### config.mk
export PLATFORM = ihp-sg13g2
export DESIGN_NAME = req_enc32to5_flat
export DESIGN_NICKNAME = d
export VERILOG_FILES = /design/src/rtl/req_enc32to5_pkg.sv /design/src/rtl/req_enc32to5_if.sv /design/src/rtl/req_enc32to5_rr_pick.sv /design/src/rtl/req_enc32to5.sv /design/src/flat_wrapper.sv
export SDC_FILE = /design/constraint.sdc
export NUM_CORES = 1
export LEC_CHECK = 0
export ABC_AREA = 1
export BUFFER_PORTS_ARGS = -buffer_cell sg13g2_buf_2
export CAP_MARGIN = 20
export CORE_MARGIN = 22
export CORE_UTILIZATION = 35
export DETAILED_ROUTE_END_ITERATION = 10
export SLEW_MARGIN = 5
export SYNTH_ARGS = -nofsm -noshare
export SYNTH_HDL_FRONTEND = slang
export SYNTH_SLANG_ARGS = --single-unit
### constraint.sdc
create_clock -name clk -period 6.9 [get_ports clk]
set_clock_uncertainty 0.2 [all_clocks]
set_input_delay 0 -clock clk [delete_from_list [all_inputs] [get_ports clk]]
set_output_delay 0 -clock clk [all_outputs]
set_load 0.02 [all_outputs]
### src/rtl/req_enc32to5_pkg.sv
// Shared constants and helpers for the 32-to-5 request encoder.
// Optional feature macro: REQ_ENC_FIXED_PRIO_EN (selects fixed priority
// instead of round-robin; see req_enc32to5.sv).
package req_enc32to5_pkg;

  localparam int N    = 32;
  localparam int AW   = 5;
  localparam int WRAP = N - 1;

  function automatic logic [N-1:0] onehot(input logic [AW-1:0] idx);
    logic [N-1:0] vec;
    vec      = '0;
    vec[idx] = 1'b1;
    return vec;
  endfunction

endpackage

### src/rtl/req_enc32to5_if.sv
// Request/index handshake bundle between the request sources, the encoder
// and the consuming stage.
interface req_enc32to5_if;
  import req_enc32to5_pkg::*;

  logic          en;
  logic [N-1:0]  req_i;
  logic          ready_i;
  logic [AW-1:0] idx_o;
  logic          valid_o;
  logic [N-1:0]  pend_o;

  // Driver/consumer side.
  modport master (
    output en,
    output req_i,
    output ready_i,
    input  idx_o,
    input  valid_o,
    input  pend_o
  );

  // Encoder side.
  modport slave (
    input  en,
    input  req_i,
    input  ready_i,
    output idx_o,
    output valid_o,
    output pend_o
  );

endinterface

### src/rtl/req_enc32to5_rr_pick.sv
// Combinational round-robin picker: first set bit of cand at or above ptr,
// wrapping from bit 31 back to bit 0.
module req_enc32to5_rr_pick
  import req_enc32to5_pkg::*;
(
  input  logic [N-1:0]  cand,
  input  logic [AW-1:0] ptr,
  output logic [AW-1:0] sel,
  output logic          any
);

  logic [2*N-1:0] dbl;
  logic [N-1:0]   rot;
  logic [AW-1:0]  off;

  // Rotate right by ptr so the search always starts at bit 0 of rot.
  always_comb begin
    dbl = {cand, cand} >> ptr;
    rot = dbl[N-1:0];
  end

  // Lowest set bit of the rotated vector; mapping back is a mod-N add.
  always_comb begin
    off = '0;
    for (int i = N - 1; i >= 0; i--) begin
      if (rot[i]) off = AW'(i);
    end
    any = |cand;
    sel = off + ptr;
  end

endmodule

### src/rtl/req_enc32to5.sv
// Sequential 32-to-5 request encoder: sticky pending vector, round-robin
// arbitration and a valid/ready index output.
// Macro REQ_ENC_FIXED_PRIO_EN: lowest pending bit always wins, no pointer.
module req_enc32to5
  import req_enc32to5_pkg::*;
(
  input  logic              clk,
  input  logic              rst_n,
  req_enc32to5_if.slave     bus
);

  logic [N-1:0]  pend_q;
  logic [AW-1:0] idx_q;
  logic          valid_q;

  logic          hs;
  logic          load;
  logic          any;
  logic [N-1:0]  clr;
  logic [N-1:0]  cand;
  logic [AW-1:0] sel;
  logic [AW-1:0] ptr_use;

`ifdef REQ_ENC_FIXED_PRIO_EN
  assign ptr_use = '0;
`else
  logic [AW-1:0] ptr_q;

  assign ptr_use = ptr_q;

  // Rotate priority to just past the index most recently loaded.
  always_ff @(posedge clk or negedge rst_n) begin
    if (!rst_n) begin
      ptr_q <= '0;
    end else if (load) begin
      ptr_q <= (sel == AW'(WRAP)) ? '0 : sel + AW'(1);
    end
  end
`endif

  // Handshake, clear mask and candidate set; the in-flight index is masked
  // so it cannot be picked again while it is still being presented.
  always_comb begin
    hs   = valid_q & bus.ready_i;
    clr  = hs ? onehot(idx_q) : '0;
    cand = pend_q & ~(valid_q ? onehot(idx_q) : '0);
    load = bus.en & (~valid_q | hs) & any;
  end

  req_enc32to5_rr_pick u_pick (
    .cand (cand),
    .ptr  (ptr_use),
    .sel  (sel),
    .any  (any)
  );

  // Pending capture (set beats clear) and output index/valid register.
  always_ff @(posedge clk or negedge rst_n) begin
    if (!rst_n) begin
      pend_q  <= '0;
      idx_q   <= '0;
      valid_q <= 1'b0;
    end else begin
      pend_q <= (pend_q & ~clr) | bus.req_i;
      if (load) begin
        idx_q   <= sel;
        valid_q <= 1'b1;
      end else if (hs) begin
        valid_q <= 1'b0;
      end
    end
  end

  assign bus.idx_o   = idx_q;
  assign bus.valid_o = valid_q;
  assign bus.pend_o  = pend_q;

endmodule
### src/flat_wrapper.sv
// flat-port wrapper written by rule: the top's interface ports become plain ports
module req_enc32to5_flat import req_enc32to5_pkg::*;
  (clk, rst_n, bus_en, bus_req_i, bus_ready_i, bus_idx_o, bus_valid_o, bus_pend_o);
  req_enc32to5_if bus_i ();
  input  logic clk;
  input  logic rst_n;
  input wire logic [$bits(bus_i.en)-1:0] bus_en;
  input wire logic [$bits(bus_i.req_i)-1:0] bus_req_i;
  input wire logic [$bits(bus_i.ready_i)-1:0] bus_ready_i;
  output wire logic [$bits(bus_i.idx_o)-1:0] bus_idx_o;
  output wire logic [$bits(bus_i.valid_o)-1:0] bus_valid_o;
  output wire logic [$bits(bus_i.pend_o)-1:0] bus_pend_o;
  assign bus_i.en = bus_en;
  assign bus_i.req_i = bus_req_i;
  assign bus_i.ready_i = bus_ready_i;
  assign bus_idx_o = bus_i.idx_o;
  assign bus_valid_o = bus_i.valid_o;
  assign bus_pend_o = bus_i.pend_o;
  req_enc32to5 u_core (.clk(clk), .rst_n(rst_n), .bus(bus_i));
endmodule
## Word level (Yosys, flattened, before mapping)

Index checks and enable logic that the tools add are counted.

| word-level totals | value |
|---|---|
| memories kept | 0 |
| output and inout port bits | 38 |
| memory bits (read-only) | 0 |
| memory bits (writable) | 0 |
| logic and storage cells | 62 |
| register bits | 43 |
| latch bits | 0 |
| bits of input ports | 36 |

| operators by class | value |
|---|---|
| shifts and indexed selects | 1 |
| divide/modulo/power cells | 0 |
| bitwise gates (word level) | 10 |
| multipliers | 0 |
| magnitude comparators | 2 |
| add/subtract/negate cells | 2 |
| muxes and demuxes | 39 |
| reductions and logical operators | 3 |
| equality and inequality tests | 1 |

Operator list:

| operator | count |
|---|---|
| two-way mux 5 bit | 33 |
| AND 32 bit | 2 |
| two-way mux 32 bit | 2 |
| inverter 32 bit | 2 |
| right shift 64 x 5 -> 32 bit | 1 |
| bitwise OR 32 bit | 1 |
| OR reduction 32 bit | 1 |
| less-than comparator 5 x 6 -> 1 bit (second input constant) | 1 |
| adder 5 x 1 -> 5 bit (second input constant) | 1 |
| adder 5 bit | 1 |
| demux 1 bit (select 5 bit) | 1 |
| equality test 5 bit (second input constant) | 1 |
| greater-or-equal comparator 5 x 1 -> 1 bit (second input constant) | 1 |
| AND 1 bit | 3 |
| two-way mux 1 bit | 3 |
| nonzero test 2 bit | 1 |
| logical AND 1 bit | 1 |
| inverter 1 bit | 1 |
| bitwise OR 1 bit | 1 |

## Logic depth before layout (Yosys ltp)

Gate-level depths: netlist (run 1).

| logic depth | value |
|---|---|
| depth after elaboration | 43 |
| depth in mapped cells | 53 |
| depth with buffers taken out | 53 |

## Hierarchy

Synthesis (run 1) repeated with hierarchy kept, for this count alone.

| unflattened totals | value |
|---|---|
| cell total of the unflattened synthesis | 833 |
| area total of the unflattened synthesis | 9,583.7 um2 |

By module, submodules not included:

| module | sequential area each (um2) | cells an instance | times used | area an instance (um2) |
|---|---|---|---|---|
| req_enc32to5_rr_pick | 0.0 | 533 | 1 | 5,093.0 |
| req_enc32to5 | 2,106.5 | 300 | 1 | 4,490.6 |

## Worst setup path before layout (run 1)

Ideal clock, no wire load.

| timing path | value |
|---|---|
| path type | register to register |
| from | reg u_core.idx_q[2] (netlist: u_core.bus.idx_o[2]) |
| to | reg u_core.ptr_q[4] |
| required time | 6.583 ns |
| setup time | 0.117 ns |
| path buffers | 1 |
| period minus slack after synthesis | 3.210 ns |
| data arrival time | 2.893 ns |
| slack | 3.690 ns |
| cell stages (with the launch flop) | 50 |
| cells stage by stage | dfrbpq_1 buf_16 nand3_1 nor2_2 a21oi_2 nand2_1 nand3_1 and2_1 nand2_2 nand2_2 o21ai_1 nand2_1 nand2_2 nand2_2 nand2_2 nand2_2 nand2_2 nand2_2 [... 14 more ...] nand2_2 nand2_2 nand2_2 nand2_2 nand2_2 nand2_2 nand2_2 nand2_2 nand2_2 a21oi_1 nand2b_2 nor2b_1 inv_1 nor2_2 nand3_1 nand2_1 nand3_1 nand2_1 |

| on the way | value |
|---|---|
| longest elaborated chain between the ends | 43 |
| elaborated cells between the ends (all ways) | 47 |
| those cells by class | add/sub (2); order compare (2); eq/ne (1); shift (1); mux (36); bitwise (3); reduce/logical (2) |

RTL lines:

| what | line | source |
|---|---|---|
| start: declaration | req_enc32to5.sv:13 | `logic [AW-1:0] idx_q;` |
| start signal: assignment | req_enc32to5.sv:66 | `idx_q <= sel;` |
| less-than comparator 5 x 6 -> 1 bit (implied by the code) / greater-or-equal comparator 5 x 1 -> 1 bit (equally long branches) | req_enc32to5_pkg.sv:13 | `vec[idx] = 1'b1;` |
| logical AND 1 bit (implied by the code) | req_enc32to5_pkg.sv:13 |  |
| two-way mux 1 bit (implied by the code) | req_enc32to5_pkg.sv:13 |  |
| demux 1 bit (select 5 bit) (*) | req_enc32to5_pkg.sv:13 |  |
| two-way mux 32 bit (*) | req_enc32to5.sv:46 | `cand = pend_q & ~(valid_q ? onehot(idx_q) : '0);` |
| inverter 32 bit (*) | req_enc32to5.sv:46 |  |
| AND 32 bit (*) | req_enc32to5.sv:46 |  |
| right shift 64 x 5 -> 32 bit | req_enc32to5_rr_pick.sv:18 | `dbl = {cand, cand} >> ptr;` |
| two-way mux 5 bit (32 in a row) | req_enc32to5_rr_pick.sv:26 | `if (rot[i]) off = AW'(i);` |
| adder 5 bit | req_enc32to5_rr_pick.sv:29 | `sel = off + ptr;` |
| adder 5 x 1 -> 5 bit / equality test 5 bit (equally long branches) | req_enc32to5.sv:36 | `ptr_q <= (sel == AW'(WRAP)) ? '0 : sel + AW'(1);` |
| two-way mux 5 bit | req_enc32to5.sv:36 |  |
| end signal: assignment | req_enc32to5.sv:36 |  |
| end: declaration | req_enc32to5.sv:27 | `logic [AW-1:0] ptr_q;` |

Every way passes the cells marked *; elsewhere a longest branch is shown, timed or not.
A chain may end at the register's enable or synchronous reset.

## Worst setup path after layout (run 1)

| timing path | value |
|---|---|
| from | reg u_core.valid_q (netlist: u_core.bus.valid_o) |
| to | reg u_core.ptr_q[4] |

| on the way | value |
|---|---|
| longest elaborated chain between the ends | 39 |
| elaborated cells between the ends (all ways) | 46 |
| those cells by class | add/sub (2); eq/ne (1); shift (1); mux (34); bitwise (7); reduce/logical (1) |

RTL lines:

| what | line | source |
|---|---|---|
| start: declaration | req_enc32to5.sv:14 | `logic valid_q;` |
| start signal: assignment | req_enc32to5.sv:62 | `valid_q <= 1'b0;` |
| start signal: assignment | req_enc32to5.sv:67 | `valid_q <= 1'b1;` |
| start signal: assignment | req_enc32to5.sv:69 | `valid_q <= 1'b0;` |
| two-way mux 32 bit | req_enc32to5.sv:46 |  |
| inverter 32 bit | req_enc32to5.sv:46 |  |
| AND 32 bit | req_enc32to5.sv:46 |  |
| right shift 64 x 5 -> 32 bit | req_enc32to5_rr_pick.sv:18 |  |
| two-way mux 5 bit (32 in a row) | req_enc32to5_rr_pick.sv:26 |  |
| adder 5 bit | req_enc32to5_rr_pick.sv:29 |  |
| adder 5 x 1 -> 5 bit / equality test 5 bit (equally long branches) | req_enc32to5.sv:36 |  |
| two-way mux 5 bit | req_enc32to5.sv:36 |  |

Parallel ways exist; a longest one is shown, timed or not.

==> impl_metrics.csv, run 1 <==
group,metric,value,unit
sta,slew_viol_final,0,
cts,clock_latency,0.18,ns
worst_setup_path,timing.rr.start,"u_core.bus.valid_o",
yosys,synthesis.area,0.00907,mm2
grt,first_global_vias,5766,
power,p_leak,986,nW
yosys,synth_cells,790,
route,via_per_inst,6.29,
worst_setup_path,max_stage_delay,0.26,ns
sta,drv_fanout,0,
yosys,synth_ff_type,"dfrbpq_1",
floorplan,initial_core_util,35.5,%
cts,postCtsSetupBuffers,0,
cts,cts_tree,"built",
floorplan,ios,74,
worst_setup_path,crit_slowest_cell,"dfrbpq_1",
yosys,seq_area_frac_synth,23.2,%
sta,grt_setup_unrepaired,"no",
cts,cts.path.max_buffers,2,
worst_setup_path,ff2ff_path_depth,50,
cts,ctsHtreeMaxLevel,3,
placed_design,placed_area,0.00965,mm2
floorplan,num_rows,42,
route,ant_nets,0,
cts,cts.sinks,43,
layout,design_area,0.0105,mm2
floorplan,die_w,205,um
route,wl,23100,um
yosys,synth.top_cell.area_share,23.2,%
yosys,yosysMostFrequentCell,"nand3_1",
placed_design,port_buffers,73,
route,wl_per_cell,24.8,um
grt,grt_max_degree,9,
floorplan,nWellTaps,0,
yosys,ys_warn_count,1,
worst_setup_path,ff2ff_setup_slack,3.00,ns
grt,antenna_found_initial,0,
sta,setup_viol,0,
floorplan,dieArea,0.0420,mm2
run_status,status,"completed",
cts,clk_pin_slew,0.03,ns
placed_design,post-dp-hpwl,19100,um
worst_setup_path,critPathMaxFanout,8,
sta,slew_headroom,86.0,%
grt,globalRouteOverflowTotal,0,
yosys,synthTopCellsByArea,"dfrbpq_1, nand3_1, nand2_1",
sta,fin_crit_sh,56.5,%
route,vias,5872,
yosys,synth_top_cells_by_count,"nand3_1, nand2_1, nand2_2",
sta,fin_setup_tns,0,ns
placed_design,gp_congestion,0.552,
cts,numCtsBuffers,9,
layout,final_cells,933,
sta,max_freq,256,MHz
floorplan,core,0.0255,mm2
power,power_density,189,mW/mm2
layout,nFillCells,1696,
sta,setup_ws,3.00,ns
placed_design,dp_cells,882,
layout,drive_gt1_share,18.0,%
floorplan,dieHeight,205,um
sta,hold_viol,0,
yosys,ys_seq_elements,43,
yosys,synth_largest_area_cell,"dfrbpq_1",
yosys,syn_nets,826,
yosys,ys_types,30,
yosys,avgSynthCellArea,11.5,um2
worst_hold_path,hp-class,"input port to flop",
power,peakVddDrop,0.00598,V
worst_setup_path,critical_path_class,"flop to flop",
route,drt_iter0_markers,334,
worst_setup_path,required,6.76,ns
sta,min_period,3.90,ns
worst_hold_path,whs_path_depth,4,
cts,root_buffer,"buf_8",
worst_setup_path,cp-start-kind,"flop",
sta,worst_pin_slew,0.352,ns
worst_hold_path,hold_start,"bus_ready_i",
worst_setup_path,cp-end-kind,"flop",
flow_run,cap_viol_max_count,0,
worst_setup_path,timing.rr.end,"u_core.ptr_q[4]",
sta,holdWs,0.0672,ns
route,first_pass_iters,4,
layout,diodes,0,
grt,grt_first_pass_wirelength,36000,um
route,drc,0,
worst_setup_path,cp.arrival,3.76,ns
layout,final_nets,966,
placed_design,place_ws,3.09,ns
layout,area_growth,15.7,%
worst_setup_path,cp_common_cell,"nand2_2",
grt,track_usage,7.32,%
worst_hold_path,hold_path_end,"u_core.bus.pend_o[24]",
## layout make-up
| type | count | area (um2) | share of cell area, % |
|---|---|---|---|
| multi-input cells | 656 | 6130 | 58.5 |
| flip-flops and latches | 43 | 2110 | 20.1 |
| repair buffers | 182 | 1790 | 17.0 |
| inverters | 38 | 223 | 2.13 |
| clock buffers | 9 | 212 | 2.02 |
| clock inverters | 5 | 27.2 | 0.259 |
## cells by family after synthesis
| group | synth area share [%] |
|---|---|
| AOI/OAI and AO/OA | 13.3 |
| xor gates and xnor gates | 0.480 |
| buffers and inverters | 9.12 |
| DFF | 23.2 |
| muxes | 1.40 |
| and+or+nand+nor | 52.5 |
## report_power, final
part	switching [mW]	internal (mW)
combinational	0.915	0.504
clock	0.0643	0.0979
sequential	0.0373	0.363
## timing repair
item,CTS,global route
hold endpoints to repair,41,0
gates resized for setup,0,0
hold buffers,37,0
## flip-flops by register name (all words and copies together), names as in the netlist
| signal | count |
|---|---|
| u_core.bus.pend_o | 32 |
| u_core.bus.valid_o | 1 |
| u_core.bus.idx_o | 5 |
| u_core.ptr_q | 5 |
## cells in the final DEF, fill, tap and decap left out, drive strengths merged, types with 3 or more instances in the layout
master	n
a21o	35
dlygate4sd3	37
nand2	197
and2	32
nand2b	14
nor2	32
nand4	32
nor2b	6
dfrbpq	43
nor3	4
a21oi	35
mux2	7
inv	43
buf	154
nand3	208
xnor2	3
o21ai	45
and3	4
## critical path, delay by kind of cell, from the launching register on
| kind | cells | cell delay (ns) |
|---|---|---|
| buffers and inverters | 5 | 0.69 |
| DFF | 1 | 0.26 |
| and+or+nand+nor | 45 | 2.67 |
## through the flow
| step | util (%) | power [mW] |
|---|---|---|
| after floorplan | - | 1.52 |
| after global placement | 37.8 | 1.78 |
| after detailed placement | 37.8 | 1.79 |
| after CTS | 41.1 | 1.97 |
| after global routing | 41.1 | 2.16 |
| final | 41.1 | 1.98 |
## worst max-delay path by stage
stage | to | slack, ns | depth (start not counted) | from
finish | u_core.ptr_q[4] | 3.00 | 50 | u_core.bus.valid_o
detailed placement | u_core.ptr_q[4] | 3.09 | 50 | u_core.bus.valid_o
global route | u_core.ptr_q[4] | 2.63 | 50 | u_core.bus.idx_o[0]
CTS | u_core.ptr_q[4] | 3.08 | 49 | u_core.bus.valid_o
global placement | u_core.ptr_q[4] | 3.19 | 49 | u_core.bus.valid_o
floorplan | u_core.ptr_q[4] | 3.69 | 49 | u_core.bus.idx_o[2]
## routing by layer
layer	global-route usage, %	vias to the layer above	share of wire (%)	wire length [um]
Metal1	-	3019	-	-
Metal2	18.5	2685	52	11900
Metal3	11.5	166	45	10300
Metal4	0.0211	2	3.8	868
Metal5	0	-	0.061	14
(Power assumes the default switching activity.)
==> run 2, diff against run 1 <==
clock period = 3.3 ns   (was 6.9 ns; I/O delays follow)
==> impl_metrics.csv, run 2 (synthesis results as in run 1) <==
group,metric,value,unit
sta,max_freq,277,MHz
route,via_per_inst,5.90,
route,dr_wl_metal4,2160,um
route,vias,7171,
layout,mostFrequentLayoutCell,"buf_1",
floorplan,initial_core_util,35.5,%
cts,ctsHtreeMaxLevel,3,
layout,area_growth,42.6,%
cts,clock_latency,0.18,ns
worst_setup_path,cp-start-kind,"flop",
sta,slew_viol_final,0,
route,ant_nets,0,
worst_setup_path,required,3.16,ns
cts,numCtsBuffers,9,
floorplan,dieHeight,205,um
route,first_pass_iters,5,
grt,first_global_vias,6629,
worst_setup_path,max_stage_delay,0.19,ns
worst_setup_path,ff2ff_setup_slack,-0.31,ns
placed_design,post-dp-hpwl,20500,um
cts,root_buffer,"buf_8",
sta,worst_pin_slew,0.243,ns
floorplan,dieArea,0.0420,mm2
worst_hold_path,whs_path_depth,4,
cts,clk_pin_slew,0.03,ns
layout,nFillCells,1526,
grt,antenna_found_initial,0,
layout,largest_reg_flops,32,
floorplan,die_w,205,um
sta,min_period,3.61,ns
floorplan,ios,74,
worst_setup_path,timing.rr.start,"u_core.bus.idx_o[4]",
grt,grt_max_degree,9,
worst_setup_path,cp_common_cell,"nand2_2",
power,peakVddDrop,0.0232,V
run_status,status,"finished, violations left",
worst_setup_path,crit_slowest_cell,"dfrbpq_2",
layout,final_cells,1216,
route,drt_iter0_markers,438,
grt,track_usage,8.26,%
flow_run,cap_viol_max_count,0,
layout,drive_gt1_share,20.7,%
route,drt-metal2-wl,13600,um
placed_design,dp_cells,1048,
worst_setup_path,cp.arrival,3.47,ns
sta,setup_ws,-0.313,ns
route,wl,26900,um
route,wl_per_cell,22.2,um
placed_design,gp_congestion,0.556,
power,p_leak,868,nW
route,metal3_length,11100,um
sta,slew_headroom,90.3,%
worst_setup_path,timing.rr.end,"u_core.ptr_q[4]",
floorplan,num_rows,42,
worst_hold_path,hold_start,"bus_ready_i",
layout,diodes,0,
worst_setup_path,critical_path_class,"flop to flop",
cts,cts.path.max_buffers,2,
cts,cts.sinks,43,
worst_setup_path,ff2ff_path_depth,50,
route,drc,0,
worst_setup_path,critPathMaxFanout,6,
worst_hold_path,hold_path_end,"u_core.bus.pend_o[16]",
sta,fin_crit_sh,109,%
worst_setup_path,cp-end-kind,"flop",
power,power_density,398,mW/mm2
sta,setup_viol,10,
run_status,failed_checks,"negative setup slack",
sta,drv_fanout,0,
floorplan,nWellTaps,0,
cts,cts_tree,"built",
placed_design,port_buffers,73,
grt,globalRouteOverflowTotal,0,
sta,fin_setup_tns,-1.83,ns
sta,hold_viol,0,
layout,final_cell_mix,"buf_1, nand3_1, nand2_1",
layout,final_nets,1249,
grt,grt_first_pass_wirelength,41200,um
worst_hold_path,hp-class,"input port to flop",
floorplan,core,0.0255,mm2
sta,grt_setup_unrepaired,"yes",
run 2: cell count changes in the layout (fill, tap and decap cells not counted), sizes merged:
cell / before / now
dlygate4sd3: 37 / 34
buf: 154 / 440
run 2: routing by layer:
layer | GRT usage, % | share of wire, % | up-vias
Metal1 | - | - | 3601
Metal5 | 0 | 0.13 | -
Metal4 | 0.179 | 8.0 | 9
Metal3 | 12.3 | 41 | 349
Metal2 | 21.6 | 50 | 3212
run 2: stage by stage:
step                setup slack (ns)  area (um2)  power, mW  utilization, %  hold slack (ns)
finish                        -0.313       12900       5.15            50.7           0.0436
global placement              -0.179       11000       4.28            43.1          -0.0392
global route                  -0.594       12900       5.57            50.7           0.0487
detailed placement            -0.253       11000       4.31            43.1          -0.0371
floorplan                     0.0900        9070       3.17               -           -0.103
CTS                           -0.142       12600       4.90            49.4           0.0266
run 2: worst max-delay path by stage:
stage,slack (ns),start,cells past startpoint,end
floorplan,0.09,u_core.bus.idx_o[2],49,u_core.ptr_q[4]
CTS,-0.14,u_core.bus.idx_o[4],50,u_core.ptr_q[4]
finish,-0.31,u_core.bus.idx_o[4],50,u_core.ptr_q[4]
global placement,-0.18,u_core.bus.idx_o[2],45,u_core.ptr_q[4]
global route,-0.59,u_core.bus.idx_o[4],50,u_core.ptr_q[4]
detailed placement,-0.25,u_core.bus.idx_o[2],45,u_core.ptr_q[4]
run 2: where the power goes:
| group | switching [mW] | total [mW] | internal (mW) |
|---|---|---|---|
| clock | 0.142 | 0.347 | 0.205 |
| combinational | 2.28 | 3.97 | 1.69 |
| sequential | 0.0616 | 0.825 | 0.763 |
run 2: final cells by class:
class | count | area [um2] | share of cell area (%)
clock buffers | 9 | 212 | 1.64
clock inverters | 5 | 27.2 | 0.210
inverters | 38 | 234 | 1.81
multi-input cells | 656 | 6270 | 48.5
flip-flops and latches | 43 | 2120 | 16.4
repair buffers | 465 | 4070 | 31.5
run 2: repair_timing:
item,in CTS,in global routing
gates resized for setup,24,32
setup endpoints to repair,10,11
cloned,0,0
pin swaps,40,49
endpoints found under the hold margin,40,0
setup buffers,100,25
hold buffers,34,0
run 2: critical path, delay by kind of cell, from the launching register on:
family                 cells  cell delay (ns)
buffers and inverters      3             0.30
flip-flops                 1             0.19
AND/OR/NAND/NOR           47             2.89
==> run 3, diff against run 2 <==
HOLD_SLACK_MARGIN = 0.1   (was unset)
SKIP_CTS_REPAIR_TIMING = 1   (was unset)
==> impl_metrics.csv, run 3 (synthesis results as in run 1) <==
group,metric,value,unit
power,p_leak,899,nW
cts,clk_pin_slew,0.03,ns
worst_setup_path,cp.arrival,3.35,ns
worst_setup_path,crit_slowest_cell,"dfrbpq_2",
sta,max_freq,286,MHz
route,metal3_length,10700,um
layout,design_area,0.0122,mm2
placed_design,gp_congestion,0.556,
sta,setup_ws,-0.196,ns
floorplan,die_w,205,um
run_status,failed_checks,"negative setup slack",
sta,slew_headroom,90.2,%
floorplan,nWellTaps,0,
grt,track_usage,7.50,%
grt,grt_max_degree,9,
floorplan,dieArea,0.0420,mm2
layout,final_cell_mix,"buf_1, nand3_1, nand2_1",
floorplan,num_rows,42,
run_status,status,"finished, violations left",
worst_hold_path,whs_path_depth,5,
placed_design,place_ws,-0.253,ns
layout,final_nets,1158,
cts,cts.path.max_buffers,2,
route,ant_nets,0,
worst_setup_path,timing.rr.start,"u_core.bus.idx_o[2]",
grt,globalRouteOverflowTotal,0,
route,dr_wl_metal4,1460,um
sta,drv_fanout,0,
worst_hold_path,hold_path_end,"u_core.bus.idx_o[1]",
layout,drive_gt1_share,19.4,%
worst_setup_path,cp-end-kind,"flop",
sta,grt_setup_unrepaired,"yes",
worst_hold_path,hp-class,"input port to flop",
route,first_pass_iters,4,
worst_setup_path,cp-start-kind,"flop",
worst_hold_path,hold_start,"bus_ready_i",
sta,fin_crit_sh,106,%
route,vias,6605,
sta,min_period,3.50,ns
sta,fin_setup_tns,-0.872,ns
cts,ctsHtreeMaxLevel,3,
worst_setup_path,critPathMaxFanout,5,
sta,slew_viol_final,0,
worst_setup_path,max_stage_delay,0.24,ns
layout,diodes,0,
cts,clock_latency,0.18,ns
grt,grt_first_pass_wirelength,37300,um
layout,nFillCells,1594,
cts,root_buffer,"buf_8",
layout,final_cells,1125,
grt,first_global_vias,6096,
placed_design,placed_area,0.0110,mm2
power,peakVddDrop,0.0220,V
cts,cts_tree,"built",
route,drc,0,
layout,mostFrequentLayoutCell,"buf_1",
sta,worst_pin_slew,0.246,ns
layout,area_growth,34.8,%
placed_design,port_buffers,73,
flow_run,cap_viol_max_count,0,
route,drt_iter0_markers,355,
floorplan,core,0.0255,mm2
cts,numCtsBuffers,9,
sta,setup_viol,9,
placed_design,dp_cells,1048,
route,wl_per_cell,22.2,um
layout,largest_reg_flops,32,
worst_setup_path,critical_path_class,"flop to flop",
route,drt-metal2-wl,12800,um
worst_setup_path,timing.rr.end,"u_core.ptr_q[4]",
layout,final_util,47.9,%
floorplan,initial_core_util,35.5,%
route,via_per_inst,5.87,
floorplan,ios,74,
route,wl,25000,um
grt,antenna_found_initial,0,
worst_setup_path,required,3.16,ns
worst_setup_path,ff2ff_path_depth,49,
sta,hold_viol,0,
cts,cts.sinks,43,
worst_setup_path,cp_common_cell,"nand2_2",
power,power_density,397,mW/mm2
floorplan,dieHeight,205,um
worst_setup_path,ff2ff_setup_slack,-0.20,ns
placed_design,post-dp-hpwl,20500,um
## run 3: final cells by class
| cell class | instances | area, um2 | share of cell area (%) |
|---|---|---|---|
| Sequential cell | 43 | 2110 | 17.3 |
| Clock buffer | 9 | 212 | 1.74 |
| Inverter | 38 | 232 | 1.90 |
| Multi-Input combinational cell | 656 | 6190 | 50.6 |
| Clock inverter | 5 | 27.2 | 0.223 |
| Timing Repair Buffer | 374 | 3450 | 28.2 |
## run 3: where the power goes
group          total (mW)  internal (mW)  switching [mW]
combinational        3.68           1.55            2.13
sequential          0.827          0.762          0.0649
clock               0.346          0.205           0.141
## run 3: layer usage
| metal | up-vias | GRT usage [%] | share of wire, % |
|---|---|---|---|
| Metal5 | - | 0 | 0 |
| Metal4 | 0 | 0 | 5.9 |
| Metal3 | 226 | 11.8 | 43 |
| Metal2 | 2960 | 19.0 | 51 |
| Metal1 | 3419 | - | - |
## run 3: worst max path at each step
stage | slack, ns | endpoint | startpoint | depth (start not counted)
floorplan | 0.09 | u_core.ptr_q[4] | u_core.bus.idx_o[2] | 49
global placement | -0.18 | u_core.ptr_q[4] | u_core.bus.idx_o[2] | 45
detailed placement | -0.25 | u_core.ptr_q[4] | u_core.bus.idx_o[2] | 45
CTS | -0.28 | u_core.ptr_q[4] | u_core.bus.idx_o[2] | 45
global route | -0.49 | u_core.bus.idx_o[4] | u_core.bus.idx_o[4] | 49
finish | -0.20 | u_core.ptr_q[4] | u_core.bus.idx_o[2] | 49
## run 3: metrics by stage
step / hold WS, ns / power, mW
after CTS: -0.233 / 4.66
after global routing: 0.121 / 5.29
final: 0.105 / 4.86
after detailed placement: -0.0371 / 4.31
after floorplan: -0.103 / 3.17
after global placement: -0.0392 / 4.28
## run 3: critical path: cells and delay by family (launching register included)
kind / cells / cell delay (ns)
xor+xnor: 1 / 0.11
buf+inv: 1 / 0.11
flops: 1 / 0.24
simple gates: 47 / 2.76
